==> src/rtl/rob_pkg.sv <==
`default_nettype none
// ============================================================================
//  Module   : rob_pkg
//  Purpose  : Shared kind encodings, null tag and tag wrap helper for the ROB.
//  Revision : 1.0  initial release
// ============================================================================
package rob_pkg;

    typedef enum logic [1:0] {
        KIND_NORMAL = 2'd0,
        KIND_STORE  = 2'd1,
        KIND_BRANCH = 2'd2,
        KIND_JALR   = 2'd3
    } kind_t;

    localparam int NULL_TAG = 0;

    // Tags live in 1..depth; tag 0 is reserved as the null tag.
    function automatic int tag_next(input int tag, input int depth);
        return (tag >= depth) ? 1 : tag + 1;
    endfunction

endpackage
`default_nettype wire

==> src/rtl/rob_flush_multiwb_if.sv <==
`default_nettype none
// ============================================================================
//  Module   : rob_flush_multiwb_if
//  Purpose  : Alloc / writeback / query / commit bundle of the reorder buffer.
//  Revision : 1.0  initial release
// ============================================================================
interface rob_flush_multiwb_if #(
    parameter int TAG_W  = 5,
    parameter int DATA_W = 32,
    parameter int REG_W  = 5,
    parameter int N_WB   = 2
);
    logic                   ena;
    logic                   in_alloc_ena;
    logic [1:0]             in_alloc_kind;
    logic [REG_W-1:0]       in_alloc_dest;
    logic [DATA_W-1:0]      in_alloc_pc;
    logic                   in_alloc_pred_taken;
    logic [TAG_W-1:0]       out_alloc_tag;
    logic                   out_alloc_ok;
    logic [N_WB*TAG_W-1:0]  in_wb_tag;
    logic [N_WB*DATA_W-1:0] in_wb_value;
    logic [N_WB-1:0]        in_wb_taken;
    logic [N_WB*DATA_W-1:0] in_wb_target;
    logic [TAG_W-1:0]       in_query_tag1;
    logic [TAG_W-1:0]       in_query_tag2;
    logic                   out_query_ready1;
    logic                   out_query_ready2;
    logic [DATA_W-1:0]      out_query_value1;
    logic [DATA_W-1:0]      out_query_value2;
    logic [REG_W-1:0]       out_reg_reg;
    logic [TAG_W-1:0]       out_reg_rob;
    logic [DATA_W-1:0]      out_reg_value;
    logic [TAG_W-1:0]       out_store_commit_tag;
    logic                   out_fwd_ena;
    logic [DATA_W-1:0]      out_fwd_pc;
    logic                   out_fwd_taken;
    logic                   out_misbranch;
    logic [DATA_W-1:0]      out_correct_addr;
    logic [TAG_W:0]         out_count;

    modport master (
        output ena, in_alloc_ena, in_alloc_kind, in_alloc_dest, in_alloc_pc,
               in_alloc_pred_taken, in_wb_tag, in_wb_value, in_wb_taken,
               in_wb_target, in_query_tag1, in_query_tag2,
        input  out_alloc_tag, out_alloc_ok, out_query_ready1, out_query_ready2,
               out_query_value1, out_query_value2, out_reg_reg, out_reg_rob,
               out_reg_value, out_store_commit_tag, out_fwd_ena, out_fwd_pc,
               out_fwd_taken, out_misbranch, out_correct_addr, out_count
    );

    modport slave (
        input  ena, in_alloc_ena, in_alloc_kind, in_alloc_dest, in_alloc_pc,
               in_alloc_pred_taken, in_wb_tag, in_wb_value, in_wb_taken,
               in_wb_target, in_query_tag1, in_query_tag2,
        output out_alloc_tag, out_alloc_ok, out_query_ready1, out_query_ready2,
               out_query_value1, out_query_value2, out_reg_reg, out_reg_rob,
               out_reg_value, out_store_commit_tag, out_fwd_ena, out_fwd_pc,
               out_fwd_taken, out_misbranch, out_correct_addr, out_count
    );
endinterface
`default_nettype wire

==> src/rtl/rob_wb_select.sv <==
`default_nettype none
// ============================================================================
//  Module   : rob_wb_select
//  Purpose  : N-way writeback tag match; highest matching channel wins.
//  Revision : 1.0  initial release
// ============================================================================
module rob_wb_select
    import rob_pkg::*;
#(
    parameter int N_WB  = 2,
    parameter int TAG_W = 5,
    parameter int PAY_W = 32
) (
    input  logic [N_WB*TAG_W-1:0] i_wb_tag,
    input  logic [N_WB*PAY_W-1:0] i_wb_pay,
    input  logic [TAG_W-1:0]      i_query_tag,
    output logic                  o_hit,
    output logic [PAY_W-1:0]      o_pay
);
    always_comb begin
        o_hit = 1'b0;
        o_pay = '0;
        // Ascending scan so a later (higher) channel overrides an earlier one.
        for (int ch = 0; ch < N_WB; ch++) begin
            if (i_query_tag != TAG_W'(NULL_TAG) &&
                i_wb_tag[ch*TAG_W +: TAG_W] == i_query_tag) begin
                o_hit = 1'b1;
                o_pay = i_wb_pay[ch*PAY_W +: PAY_W];
            end
        end
    end
endmodule
`default_nettype wire

==> src/rtl/rob_flush_multiwb.sv <==
`default_nettype none
// ============================================================================
//  Module   : rob_flush_multiwb
//  Purpose  : Multi-writeback reorder buffer with in-order commit and flush.
//  Revision : 1.0  initial release
// ============================================================================
module rob_flush_multiwb
    import rob_pkg::*;
#(
    parameter int DEPTH  = 16,
    parameter int TAG_W  = 5,
    parameter int DATA_W = 32,
    parameter int REG_W  = 5,
    parameter int N_WB   = 2
) (
    input  logic               clk,
    input  logic               rst,
    rob_flush_multiwb_if.slave bus
);
    localparam int               c_ent_w = 2 * DATA_W + 1;
    localparam logic [TAG_W:0]   c_depth = DEPTH[TAG_W:0];
    localparam logic [TAG_W-1:0] c_first = TAG_W'(1);

    kind_t             r_kind   [0:DEPTH];
    logic [REG_W-1:0]  r_dest   [0:DEPTH];
    logic [DATA_W-1:0] r_pc     [0:DEPTH];
    logic [DATA_W-1:0] r_value  [0:DEPTH];
    logic [DATA_W-1:0] r_target [0:DEPTH];
    logic [DEPTH:0]    r_pred;
    logic [DEPTH:0]    r_taken;
    logic [DEPTH:0]    r_ready;
    logic [TAG_W-1:0]  r_head;
    logic [TAG_W-1:0]  r_tail;
    logic [TAG_W:0]    r_count;

    logic [N_WB*c_ent_w-1:0] w_wb_ent;
    logic [DEPTH:1]          w_wb_hit;
    logic [DEPTH:1]          w_live;
    logic [c_ent_w-1:0]      w_wb_pay [1:DEPTH];
    logic                    w_alloc;
    logic                    w_commit;
    logic                    w_flush;
    logic                    w_q1_hit, w_q2_hit;
    logic [DATA_W-1:0]       w_q1_val, w_q2_val;

    for (genvar ch = 0; ch < N_WB; ch++) begin : g_pay
        assign w_wb_ent[ch*c_ent_w +: c_ent_w] = {bus.in_wb_taken[ch],
                                                  bus.in_wb_target[ch*DATA_W +: DATA_W],
                                                  bus.in_wb_value[ch*DATA_W +: DATA_W]};
    end

    // Per-entry write arbitration and liveness (offset from head below count).
    for (genvar e = 1; e <= DEPTH; e++) begin : g_entry
        localparam int c_e = e;
        rob_wb_select #(.N_WB(N_WB), .TAG_W(TAG_W), .PAY_W(c_ent_w)) u_sel (
            .i_wb_tag   (bus.in_wb_tag),
            .i_wb_pay   (w_wb_ent),
            .i_query_tag(TAG_W'(c_e)),
            .o_hit      (w_wb_hit[e]),
            .o_pay      (w_wb_pay[e])
        );
        assign w_live[e] = (c_e >= int'(r_head)) ?
                           ((c_e - int'(r_head)) < int'(r_count)) :
                           ((c_e + DEPTH - int'(r_head)) < int'(r_count));
    end

    rob_wb_select #(.N_WB(N_WB), .TAG_W(TAG_W), .PAY_W(DATA_W)) u_q1 (
        .i_wb_tag(bus.in_wb_tag), .i_wb_pay(bus.in_wb_value),
        .i_query_tag(bus.in_query_tag1), .o_hit(w_q1_hit), .o_pay(w_q1_val)
    );
    rob_wb_select #(.N_WB(N_WB), .TAG_W(TAG_W), .PAY_W(DATA_W)) u_q2 (
        .i_wb_tag(bus.in_wb_tag), .i_wb_pay(bus.in_wb_value),
        .i_query_tag(bus.in_query_tag2), .o_hit(w_q2_hit), .o_pay(w_q2_val)
    );

    always_comb begin
        bus.out_query_ready1 = 1'b0;
        bus.out_query_value1 = '0;
        bus.out_query_ready2 = 1'b0;
        bus.out_query_value2 = '0;
        if (bus.in_query_tag1 != TAG_W'(NULL_TAG)) begin
            bus.out_query_ready1 = w_q1_hit | r_ready[bus.in_query_tag1];
            bus.out_query_value1 = w_q1_hit ? w_q1_val : r_value[bus.in_query_tag1];
        end
        if (bus.in_query_tag2 != TAG_W'(NULL_TAG)) begin
            bus.out_query_ready2 = w_q2_hit | r_ready[bus.in_query_tag2];
            bus.out_query_value2 = w_q2_hit ? w_q2_val : r_value[bus.in_query_tag2];
        end
    end

    assign w_alloc  = bus.ena && bus.in_alloc_ena && (r_count < c_depth);
    assign w_commit = bus.ena && (r_count != '0) && r_ready[r_head];
    assign w_flush  = w_commit && ((r_kind[r_head] == KIND_JALR) ||
                      (r_kind[r_head] == KIND_BRANCH && r_taken[r_head] != r_pred[r_head]));

    assign bus.out_alloc_ok  = (r_count < c_depth);
    assign bus.out_alloc_tag = (r_count < c_depth) ? r_tail : TAG_W'(NULL_TAG);
    assign bus.out_count     = r_count;

    always_ff @(posedge clk) begin
        if (!rst) begin
            r_head                   <= c_first;
            r_tail                   <= c_first;
            r_count                  <= '0;
            r_ready                  <= '0;
            bus.out_reg_reg          <= '0;
            bus.out_reg_rob          <= '0;
            bus.out_reg_value        <= '0;
            bus.out_store_commit_tag <= '0;
            bus.out_fwd_ena          <= 1'b0;
            bus.out_fwd_pc           <= '0;
            bus.out_fwd_taken        <= 1'b0;
            bus.out_misbranch        <= 1'b0;
            bus.out_correct_addr     <= '0;
        end else if (bus.ena) begin
            bus.out_reg_reg          <= '0;
            bus.out_reg_rob          <= '0;
            bus.out_reg_value        <= '0;
            bus.out_store_commit_tag <= '0;
            bus.out_fwd_ena          <= 1'b0;
            bus.out_fwd_pc           <= '0;
            bus.out_fwd_taken        <= 1'b0;
            bus.out_misbranch        <= 1'b0;
            bus.out_correct_addr     <= '0;
            if (w_commit) begin
                r_ready[r_head] <= 1'b0;
                case (r_kind[r_head])
                    KIND_NORMAL: begin
                        bus.out_reg_reg   <= r_dest[r_head];
                        bus.out_reg_rob   <= r_head;
                        bus.out_reg_value <= r_value[r_head];
                    end
                    KIND_STORE: bus.out_store_commit_tag <= r_head;
                    KIND_BRANCH: begin
                        bus.out_fwd_ena   <= 1'b1;
                        bus.out_fwd_pc    <= r_pc[r_head];
                        bus.out_fwd_taken <= r_taken[r_head];
                        if (w_flush) begin
                            bus.out_misbranch    <= 1'b1;
                            bus.out_correct_addr <= r_target[r_head];
                        end
                    end
                    KIND_JALR: begin
                        bus.out_reg_reg      <= r_dest[r_head];
                        bus.out_reg_rob      <= r_head;
                        bus.out_reg_value    <= r_value[r_head];
                        bus.out_fwd_ena      <= 1'b1;
                        bus.out_fwd_pc       <= r_pc[r_head];
                        bus.out_fwd_taken    <= 1'b1;
                        bus.out_misbranch    <= 1'b1;
                        bus.out_correct_addr <= r_target[r_head];
                    end
                endcase
            end
            // A flush discards this cycle's allocation and writebacks too.
            if (w_flush) begin
                r_head  <= c_first;
                r_tail  <= c_first;
                r_count <= '0;
                r_ready <= '0;
            end else begin
                for (int i = 1; i <= DEPTH; i++) begin
                    if (w_wb_hit[i] && w_live[i]) begin
                        r_ready[i] <= 1'b1;
                        {r_taken[i], r_target[i], r_value[i]} <= w_wb_pay[i];
                    end
                end
                if (w_alloc) begin
                    r_kind[r_tail]  <= kind_t'(bus.in_alloc_kind);
                    r_dest[r_tail]  <= bus.in_alloc_dest;
                    r_pc[r_tail]    <= bus.in_alloc_pc;
                    r_pred[r_tail]  <= bus.in_alloc_pred_taken;
                    r_ready[r_tail] <= 1'b0;
                    r_tail          <= TAG_W'(tag_next(int'(r_tail), DEPTH));
                end
                if (w_commit) begin
                    r_head <= TAG_W'(tag_next(int'(r_head), DEPTH));
                end
                case ({w_alloc, w_commit})
                    2'b10:   r_count <= r_count + 1'b1;
                    2'b01:   r_count <= r_count - 1'b1;
                    default: r_count <= r_count;
                endcase
            end
        end
    end
endmodule
`default_nettype wire

==> src/flat_wrapper.sv <==
// flat-port wrapper written by rule: the top's interface ports become plain ports
module rob_flush_multiwb_flat import rob_pkg::*;
#(
    parameter int DEPTH  = 16,
    parameter int TAG_W  = 5,
    parameter int DATA_W = 32,
    parameter int REG_W  = 5,
    parameter int N_WB   = 2
)
  (clk, rst, bus_ena, bus_in_alloc_ena, bus_in_alloc_kind, bus_in_alloc_dest, bus_in_alloc_pc, bus_in_alloc_pred_taken, bus_in_wb_tag, bus_in_wb_value, bus_in_wb_taken, bus_in_wb_target, bus_in_query_tag1, bus_in_query_tag2, bus_out_alloc_tag, bus_out_alloc_ok, bus_out_query_ready1, bus_out_query_ready2, bus_out_query_value1, bus_out_query_value2, bus_out_reg_reg, bus_out_reg_rob, bus_out_reg_value, bus_out_store_commit_tag, bus_out_fwd_ena, bus_out_fwd_pc, bus_out_fwd_taken, bus_out_misbranch, bus_out_correct_addr, bus_out_count);
  rob_flush_multiwb_if #(.TAG_W(TAG_W), .DATA_W(DATA_W), .REG_W(REG_W), .N_WB(N_WB)) bus_i ();
  input  logic clk;
  input  logic rst;
  input wire logic [$bits(bus_i.ena)-1:0] bus_ena;
  input wire logic [$bits(bus_i.in_alloc_ena)-1:0] bus_in_alloc_ena;
  input wire logic [$bits(bus_i.in_alloc_kind)-1:0] bus_in_alloc_kind;
  input wire logic [$bits(bus_i.in_alloc_dest)-1:0] bus_in_alloc_dest;
  input wire logic [$bits(bus_i.in_alloc_pc)-1:0] bus_in_alloc_pc;
  input wire logic [$bits(bus_i.in_alloc_pred_taken)-1:0] bus_in_alloc_pred_taken;
  input wire logic [$bits(bus_i.in_wb_tag)-1:0] bus_in_wb_tag;
  input wire logic [$bits(bus_i.in_wb_value)-1:0] bus_in_wb_value;
  input wire logic [$bits(bus_i.in_wb_taken)-1:0] bus_in_wb_taken;
  input wire logic [$bits(bus_i.in_wb_target)-1:0] bus_in_wb_target;
  input wire logic [$bits(bus_i.in_query_tag1)-1:0] bus_in_query_tag1;
  input wire logic [$bits(bus_i.in_query_tag2)-1:0] bus_in_query_tag2;
  output wire logic [$bits(bus_i.out_alloc_tag)-1:0] bus_out_alloc_tag;
  output wire logic [$bits(bus_i.out_alloc_ok)-1:0] bus_out_alloc_ok;
  output wire logic [$bits(bus_i.out_query_ready1)-1:0] bus_out_query_ready1;
  output wire logic [$bits(bus_i.out_query_ready2)-1:0] bus_out_query_ready2;
  output wire logic [$bits(bus_i.out_query_value1)-1:0] bus_out_query_value1;
  output wire logic [$bits(bus_i.out_query_value2)-1:0] bus_out_query_value2;
  output wire logic [$bits(bus_i.out_reg_reg)-1:0] bus_out_reg_reg;
  output wire logic [$bits(bus_i.out_reg_rob)-1:0] bus_out_reg_rob;
  output wire logic [$bits(bus_i.out_reg_value)-1:0] bus_out_reg_value;
  output wire logic [$bits(bus_i.out_store_commit_tag)-1:0] bus_out_store_commit_tag;
  output wire logic [$bits(bus_i.out_fwd_ena)-1:0] bus_out_fwd_ena;
  output wire logic [$bits(bus_i.out_fwd_pc)-1:0] bus_out_fwd_pc;
  output wire logic [$bits(bus_i.out_fwd_taken)-1:0] bus_out_fwd_taken;
  output wire logic [$bits(bus_i.out_misbranch)-1:0] bus_out_misbranch;
  output wire logic [$bits(bus_i.out_correct_addr)-1:0] bus_out_correct_addr;
  output wire logic [$bits(bus_i.out_count)-1:0] bus_out_count;
  assign bus_i.ena = bus_ena;
  assign bus_i.in_alloc_ena = bus_in_alloc_ena;
  assign bus_i.in_alloc_kind = bus_in_alloc_kind;
  assign bus_i.in_alloc_dest = bus_in_alloc_dest;
  assign bus_i.in_alloc_pc = bus_in_alloc_pc;
  assign bus_i.in_alloc_pred_taken = bus_in_alloc_pred_taken;
  assign bus_i.in_wb_tag = bus_in_wb_tag;
  assign bus_i.in_wb_value = bus_in_wb_value;
  assign bus_i.in_wb_taken = bus_in_wb_taken;
  assign bus_i.in_wb_target = bus_in_wb_target;
  assign bus_i.in_query_tag1 = bus_in_query_tag1;
  assign bus_i.in_query_tag2 = bus_in_query_tag2;
  assign bus_out_alloc_tag = bus_i.out_alloc_tag;
  assign bus_out_alloc_ok = bus_i.out_alloc_ok;
  assign bus_out_query_ready1 = bus_i.out_query_ready1;
  assign bus_out_query_ready2 = bus_i.out_query_ready2;
  assign bus_out_query_value1 = bus_i.out_query_value1;
  assign bus_out_query_value2 = bus_i.out_query_value2;
  assign bus_out_reg_reg = bus_i.out_reg_reg;
  assign bus_out_reg_rob = bus_i.out_reg_rob;
  assign bus_out_reg_value = bus_i.out_reg_value;
  assign bus_out_store_commit_tag = bus_i.out_store_commit_tag;
  assign bus_out_fwd_ena = bus_i.out_fwd_ena;
  assign bus_out_fwd_pc = bus_i.out_fwd_pc;
  assign bus_out_fwd_taken = bus_i.out_fwd_taken;
  assign bus_out_misbranch = bus_i.out_misbranch;
  assign bus_out_correct_addr = bus_i.out_correct_addr;
  assign bus_out_count = bus_i.out_count;
  rob_flush_multiwb #(.DEPTH(DEPTH), .TAG_W(TAG_W), .DATA_W(DATA_W), .REG_W(REG_W), .N_WB(N_WB)) u_core (.clk(clk), .rst(rst), .bus(bus_i));
endmodule
==> config.mk <==
export PLATFORM = asap7
export DESIGN_NAME = rob_flush_multiwb_flat
export DESIGN_NICKNAME = d
export VERILOG_FILES = /design/src/rtl/rob_pkg.sv /design/src/rtl/rob_flush_multiwb_if.sv /design/src/rtl/rob_wb_select.sv /design/src/rtl/rob_flush_multiwb.sv /design/src/flat_wrapper.sv
export SDC_FILE = /design/constraint.sdc
export NUM_CORES = 2
export LEC_CHECK = 0
export BUFFER_PORTS_ARGS = -buffer_cell BUFx2_ASAP7_75t_R
export CAP_MARGIN = 20
export CORE_ASPECT_RATIO = 1.2
export CORE_MARGIN = 1
export CORE_UTILIZATION = 45
export CORNER = TC
export DETAILED_ROUTE_END_ITERATION = 10
export PLACE_DENSITY = 0.6
export SYNTH_ARGS = -nofsm -noshare
export SYNTH_HDL_FRONTEND = slang
export SYNTH_SLANG_ARGS = --single-unit
==> constraint.sdc <==
# times in ps, capacitances in fF
create_clock -name clk -period 880 [get_ports clk]
set_input_delay 264 -clock clk [delete_from_list [all_inputs] [get_ports clk]]
set_output_delay 264 -clock clk [all_outputs]
set_load 5 [all_outputs]
After elaboration in Yosys (flattened, before gate mapping) --
Memory sizes are Yosys's and may differ from the RTL's. A register that Yosys moved wholly into a read port is not among the register bits. Cells that the tools add are included.
Storage, ports and cells: bits in writable memories 663, logic and storage cells 501, memories 3, flip-flop bits (word level) 1204, output and inout bits 192, input port bits 194
Cells by class: order comparisons 60, bitwise operators 10, equality and inequality tests 42, reductions and logical operators 58, muxes and demuxes 230, add/subtract/negate cells 36
Memories:
- u_core.r_pc | words 17, bits a word 32, read ports 1, clocked after memory_dff 1, wr ports 1, line rob_flush_multiwb.sv:26 | logic [DATA_W-1:0] r_pc [0:DEPTH];
- u_core.r_dest | words 17, bits a word 5, read ports 1, clocked after memory_dff 1, wr ports 1, line rob_flush_multiwb.sv:25 | logic [REG_W-1:0] r_dest [0:DEPTH];
- u_core.r_kind | words 17, bits a word 2, read ports 1, clocked after memory_dff 1, wr ports 1, line rob_flush_multiwb.sv:24 | kind_t r_kind [0:DEPTH];
Operator list (number):
- $mux 65 | 32
- $lt 32x7->1 | 32
- $mux 32 | 22
- $bmux 32 s5 | 4
- $mux 1 | 135
- $sub 5x5->6 const A | 16
- $mux 5 | 19
- $mux 17 | 5
- $eq 5x4->1 const B | 16
- $reduce_and 4->1 | 17
- $pmux 32 s2 | 1
- $sub 4x5->6 const A | 8
- $eq 5x3->1 const B | 8
- $ge 4x5->1 const A | 8
- $and 17x17->17 | 2
- $not 17->17 | 2
- $logic_and 1x1->1 | 28
- $bmux 1 s5 | 5
- $lt 5x6->1 const B | 4
- $sub 3x5->6 const A | 4
- $eq 5x2->1 const B | 4
- $eq 5x5->1 | 4
- $ge 3x5->1 const A | 4
- $ge 6x6->1 const B | 3
- 33 further kinds | 53

Logic depth before layout (Yosys ltp) --
depth after elaboration 16, gate-level depth with buffers 16, depth with buffers taken out 13

Modules after synthesis --
Synthesis repeated with hierarchy kept, for this count alone.
Second synthesis, totals: cells, all modules 14014, area, all modules 1708.120 µm²
Modules (own cells, without submodules):
- rob_flush_multiwb | times used 1, area an instance 1500.005 µm², cells each 12248
- rob_wb_select (u_core.g_entry[10].u_sel ...) | times used 16, area an instance 12.131 µm², cells each 103
- rob_wb_select (u_core.u_q1 ...) | times used 2, area an instance 7.013 µm², cells each 59

Least setup slack after synthesis --
OpenSTA, ideal clock, no wires.
path type input-to-output, start point in bus_in_query_tag2[1], end point out bus_out_query_value2[14], slack 41.6 ps, data arrival time 574.4 ps, data required time 616.0 ps, stages 9, cells stage by stage BUFx2 BUFx2 BUFx2 XNOR2x2 AND5x1 INVx1 BUFx2 OA211x2 AO21x1
On the way: longest elaborated chain between the ends 6, elaborated cells between the ends (all ways) 15, classes of those cells eq/ne (2); mux (9); bitwise (1); reduce/logical (3)
Ends and longest elaborated chain:
- from (decl) | line flat_wrapper.sv:25 | input wire logic [$bits(bus_i.in_query_tag2)-1:0] bus_in_query_tag2;
- $not 5->6 (not written as such), or another cell as far along | line rob_flush_multiwb.sv:87 | bus.out_query_value2 = w_q2_hit ? w_q2_val : r_value[bus.in_query_tag2];
- $bmux 32 s5 or $logic_and 1x1->1 (tied branches) | line rob_flush_multiwb.sv:87, rob_wb_select.sv:25
- $mux 32 (not written as such), or another cell as far along (2 in a row) | line rob_flush_multiwb.sv:87
- $mux 32 | line rob_flush_multiwb.sv:87
- $mux 32 * | line rob_flush_multiwb.sv:85 | if (bus.in_query_tag2 != TAG_W'(NULL_TAG)) begin
- to (decl) | line flat_wrapper.sv:31 | output wire logic [$bits(bus_i.out_query_value2)-1:0] bus_out_query_value2;
Mark *: on every way between the ends. The rest lies on a longest branch, timed or not. The select of a mux whose other input is x is not followed.

Final worst setup path --
start point in bus_in_query_tag2[0], end point out bus_out_query_value2[28]
Same word-level chain as after synthesis.

==> flow_summary.yaml <==
critical_path:
  r2r-start: "u_core.r_head[3]"
  critical_path.cell_chain: "BUFx8 > BUFx12f > OA211x2 > OR3x1 > AO21x1 > AND3x1 > OR3x1 > OA211x2 > AO21x1 > BUFx2"
  ff2ff_path_depth: 11
  crit_slowest_cell: "OA211x2"
  required_ps: 616
  critical_path_class: "in2out"
  startpoint_type: "input port"
  critPathMaxFanout: 61
  r2r_slack_ps: 138
  r2r-end: "u_core.r_value[174]"
  worst-endpoint-arrival_ps: 625
  cp-end-kind: "primary output"
  cpPeakStageDelay_ps: 59
cts:
  clkTransAtPathRegs_ps: 16
  clkLatencyLatePin_ps: 136
  cts_buffers: 109
  cts_setup_buffers: 0
  cts_tree: "done"
  htree_num_levels: 3
  clockBufferDepth: 4
  cts.sinks: 1872
  cts_root_buffer: "BUFx16f"
routing:
  drt_wl_total_um: 57020
  wirelength_m2_um: 20770
  vias_per_cell: 9.250
  wl_m3_um: 27170
  drc: 0
  vias: 138900
  drtIter0Drc: 3239
  drt_pass1_iterations: 6
  final_antenna_net_count: 0
  wire_per_inst_um: 3.798
  wl_m4_um: 7680
power:
  power.density_nw_per_um2: 3527
  leakagePower_nw: 1803
  vdd_drop_max_mv: 2.734
place:
  place_area_sq_um: 1674
  gp_congestion: 0.5987
  dpl.hpwl_um: 34130
  place_ws_ps: 1.903
  dp_cells: 14820
  port_buffers: 385
sta:
  hold_viol: 0
  period_minus_slack_ps: 889.3
  period_share: 1.011
  tightestPinTransition_ps: 348.4
  skew_ps: 20.70
  finalSetupViolCount: 13
  rsz0062_at_grt: "true"
  drv_slew: 43
  relSlewSlack: -0.08885
  finalSetupTns_ps: -49.00
  layout_setup_ws_ps: -9.340
  fmax_mhz: 1124
cells_and_area:
  finalNonFillerCells: 15010
  num_antenna_cells: 0
  syn_to_final_growth_pct: 2.268
  top_register: "u_core.r_pc"
  largest_register_ff_count: 544
  drive_above_1_share: 0.3327
  nets: 14380
  fillers: 20010
  fin_area_sq_um: 1737
  fin_util: 0.4628
flow_run:
  drv_cap: 0
status:
  violations: "max-slew violations, negative setup slack"
  outcome: "complete, but fails checks"
floorplanning:
  io_pins: 386
  die_width_um: 58.08
  core_area_sq_um: 3753
  fp-row-count: 248
  dieArea_sq_um: 4025
  die_h_um: 69.30
  initial_core_util: 0.4526
grt:
  grt-ovfl-total: 0
  grt.total_usage: 0.1616
  grt_max_degree: 168
  grt_pass1_vias: 111200
  grt_pass1_wl_um: 77680
yosys:
  synth.avg_cell_area_sq_um: 0.1145
  syn_nets: 15030
  synth-seq-area-share: 0.3214
  synth_common_cells: "NAND2x1, DFFHQNx1, OA21x2"
  synth_flop_cell: "DFFHQNx1"
  yosys.area.top_type: "DFFHQNx1"
  synth_cells: 14830
  yosys_warnings: 199
  synth_area_leaders: "DFFHQNx1, NAND2x1, OA21x2, OA211x2, AO21x1"
  synth_top_area_frac: 0.3214
  yosys_register_bits: 1872
  async_reset_ff_frac: 0
  syn-cell-area_sq_um: 1699
  synth_cell_types: 48
  yosysMostFrequentCell: "NAND2x1"
hold_path:
  hold_class: "reg2reg"
  min_path_cells: 1
  hold_end: "u_core.bus.out_correct_addr[30]"
  hp-start: "u_core.bus.out_correct_addr[30]"
==> metrics by stage <==
| step | total power [mW] | hold slack (ps) |
|---|---|---|
| 3_3_place_gp | 3.709 | 51.99 |
| 3_5_place_dp | 3.711 | 51.85 |
| 6_report | 6.127 | 52.27 |
| 4_1_cts | 6.117 | 52.85 |
| 5_1_grt | 6.229 | 53.21 |
| 2_1_floorplan | 3.552 | 50.47 |
==> layer usage <==
metal | global-route usage | part of all wire
M2 | 0.3831 | 0.36
M3 | 0.3277 | 0.48
M4 | 0.05087 | 0.13
M5 | 0.02411 | 0.024
M6 | 0.0008758 | 0.00070
M7 | 0 | 0.000035
==> logic make-up (layout without fill, tap and decap cells) <==
logic type | Yosys count | count (layout) | synth area share
compound gates | 4720 | 4720 | 0.2904
xor+xnor | 29 | 29 | 0.002738
fa+ha+maj | 15 | 15 | 0.001202
buf+inv | 2769 | 2206 | 0.1035
flops | 1872 | 1872 | 0.3214
simple gates | 5426 | 5426 | 0.2808
==> how the worst max path moves through the flow <==
stage | from | end | cells after the start | slack [ps]
5_1_grt | bus_in_query_tag2[1] | bus_out_query_value2[17] | 11 | -7
3_3_place_gp | bus_in_query_tag2[1] | bus_out_query_value2[11] | 11 | 2
6_report | bus_in_query_tag2[0] | bus_out_query_value2[28] | 10 | -9
2_1_floorplan | bus_in_query_tag2[1] | bus_out_query_value2[14] | 9 | 42
4_1_cts | bus_in_query_tag2[1] | bus_out_query_value2[11] | 11 | 1
3_5_place_dp | bus_in_query_tag2[1] | bus_out_query_value2[11] | 11 | 2
==> worst max-delay path, delay by kind of cell <==
kind	cells	cell delay [ps]
AO/OA/AOI/OAI	4	146
AND/OR/NAND/NOR	3	79
buffers and inverters	3	86
==> layout make-up <==
cell class / count / area, sq um / area share
Clock buffer: 176 / 59.33 / 0.03415
Clock inverter: 22 / 3.208 / 0.001847
Inverter: 1223 / 54.09 / 0.03114
Multi-Input combinational cell: 10190 / 977.1 / 0.5625
Sequential cell: 1872 / 546.1 / 0.3144
Tap cell: 746 / 21.75 / 0.01252
Timing Repair Buffer: 785 / 75.50 / 0.04346
==> cells in the final DEF, fill, tap and decap left out, types with 147 or more instances in the layout <==
| cell | count |
|---|---|
| AO32x1 | 147 |
| AND3x1 | 737 |
| NAND2x1 | 2429 |
| OA21x2 | 1471 |
| DFFHQNx1 | 1863 |
| AND2x2 | 675 |
| AO21x1 | 1444 |
| BUFx3 | 241 |
| OA211x2 | 1276 |
| OR3x1 | 845 |
| BUFx2 | 391 |
| INVx1 | 1202 |
| OR2x2 | 234 |
| NOR2x1 | 405 |
==> what timing repair did <==
action,in CTS,in global routing
hold buffers,0,0
endpoints found under the setup margin,0,19
resized for setup,0,11
==> report_power, final <==
part,internal (mW),total [mW],switching [mW]
Sequential,2.67,2.74,0.0678
Clock,1.51,2.49,0.982
Combinational,0.450,0.902,0.450
Total,4.62,6.13,1.50
No activity file was read; power rests on OpenSTA's default activity.
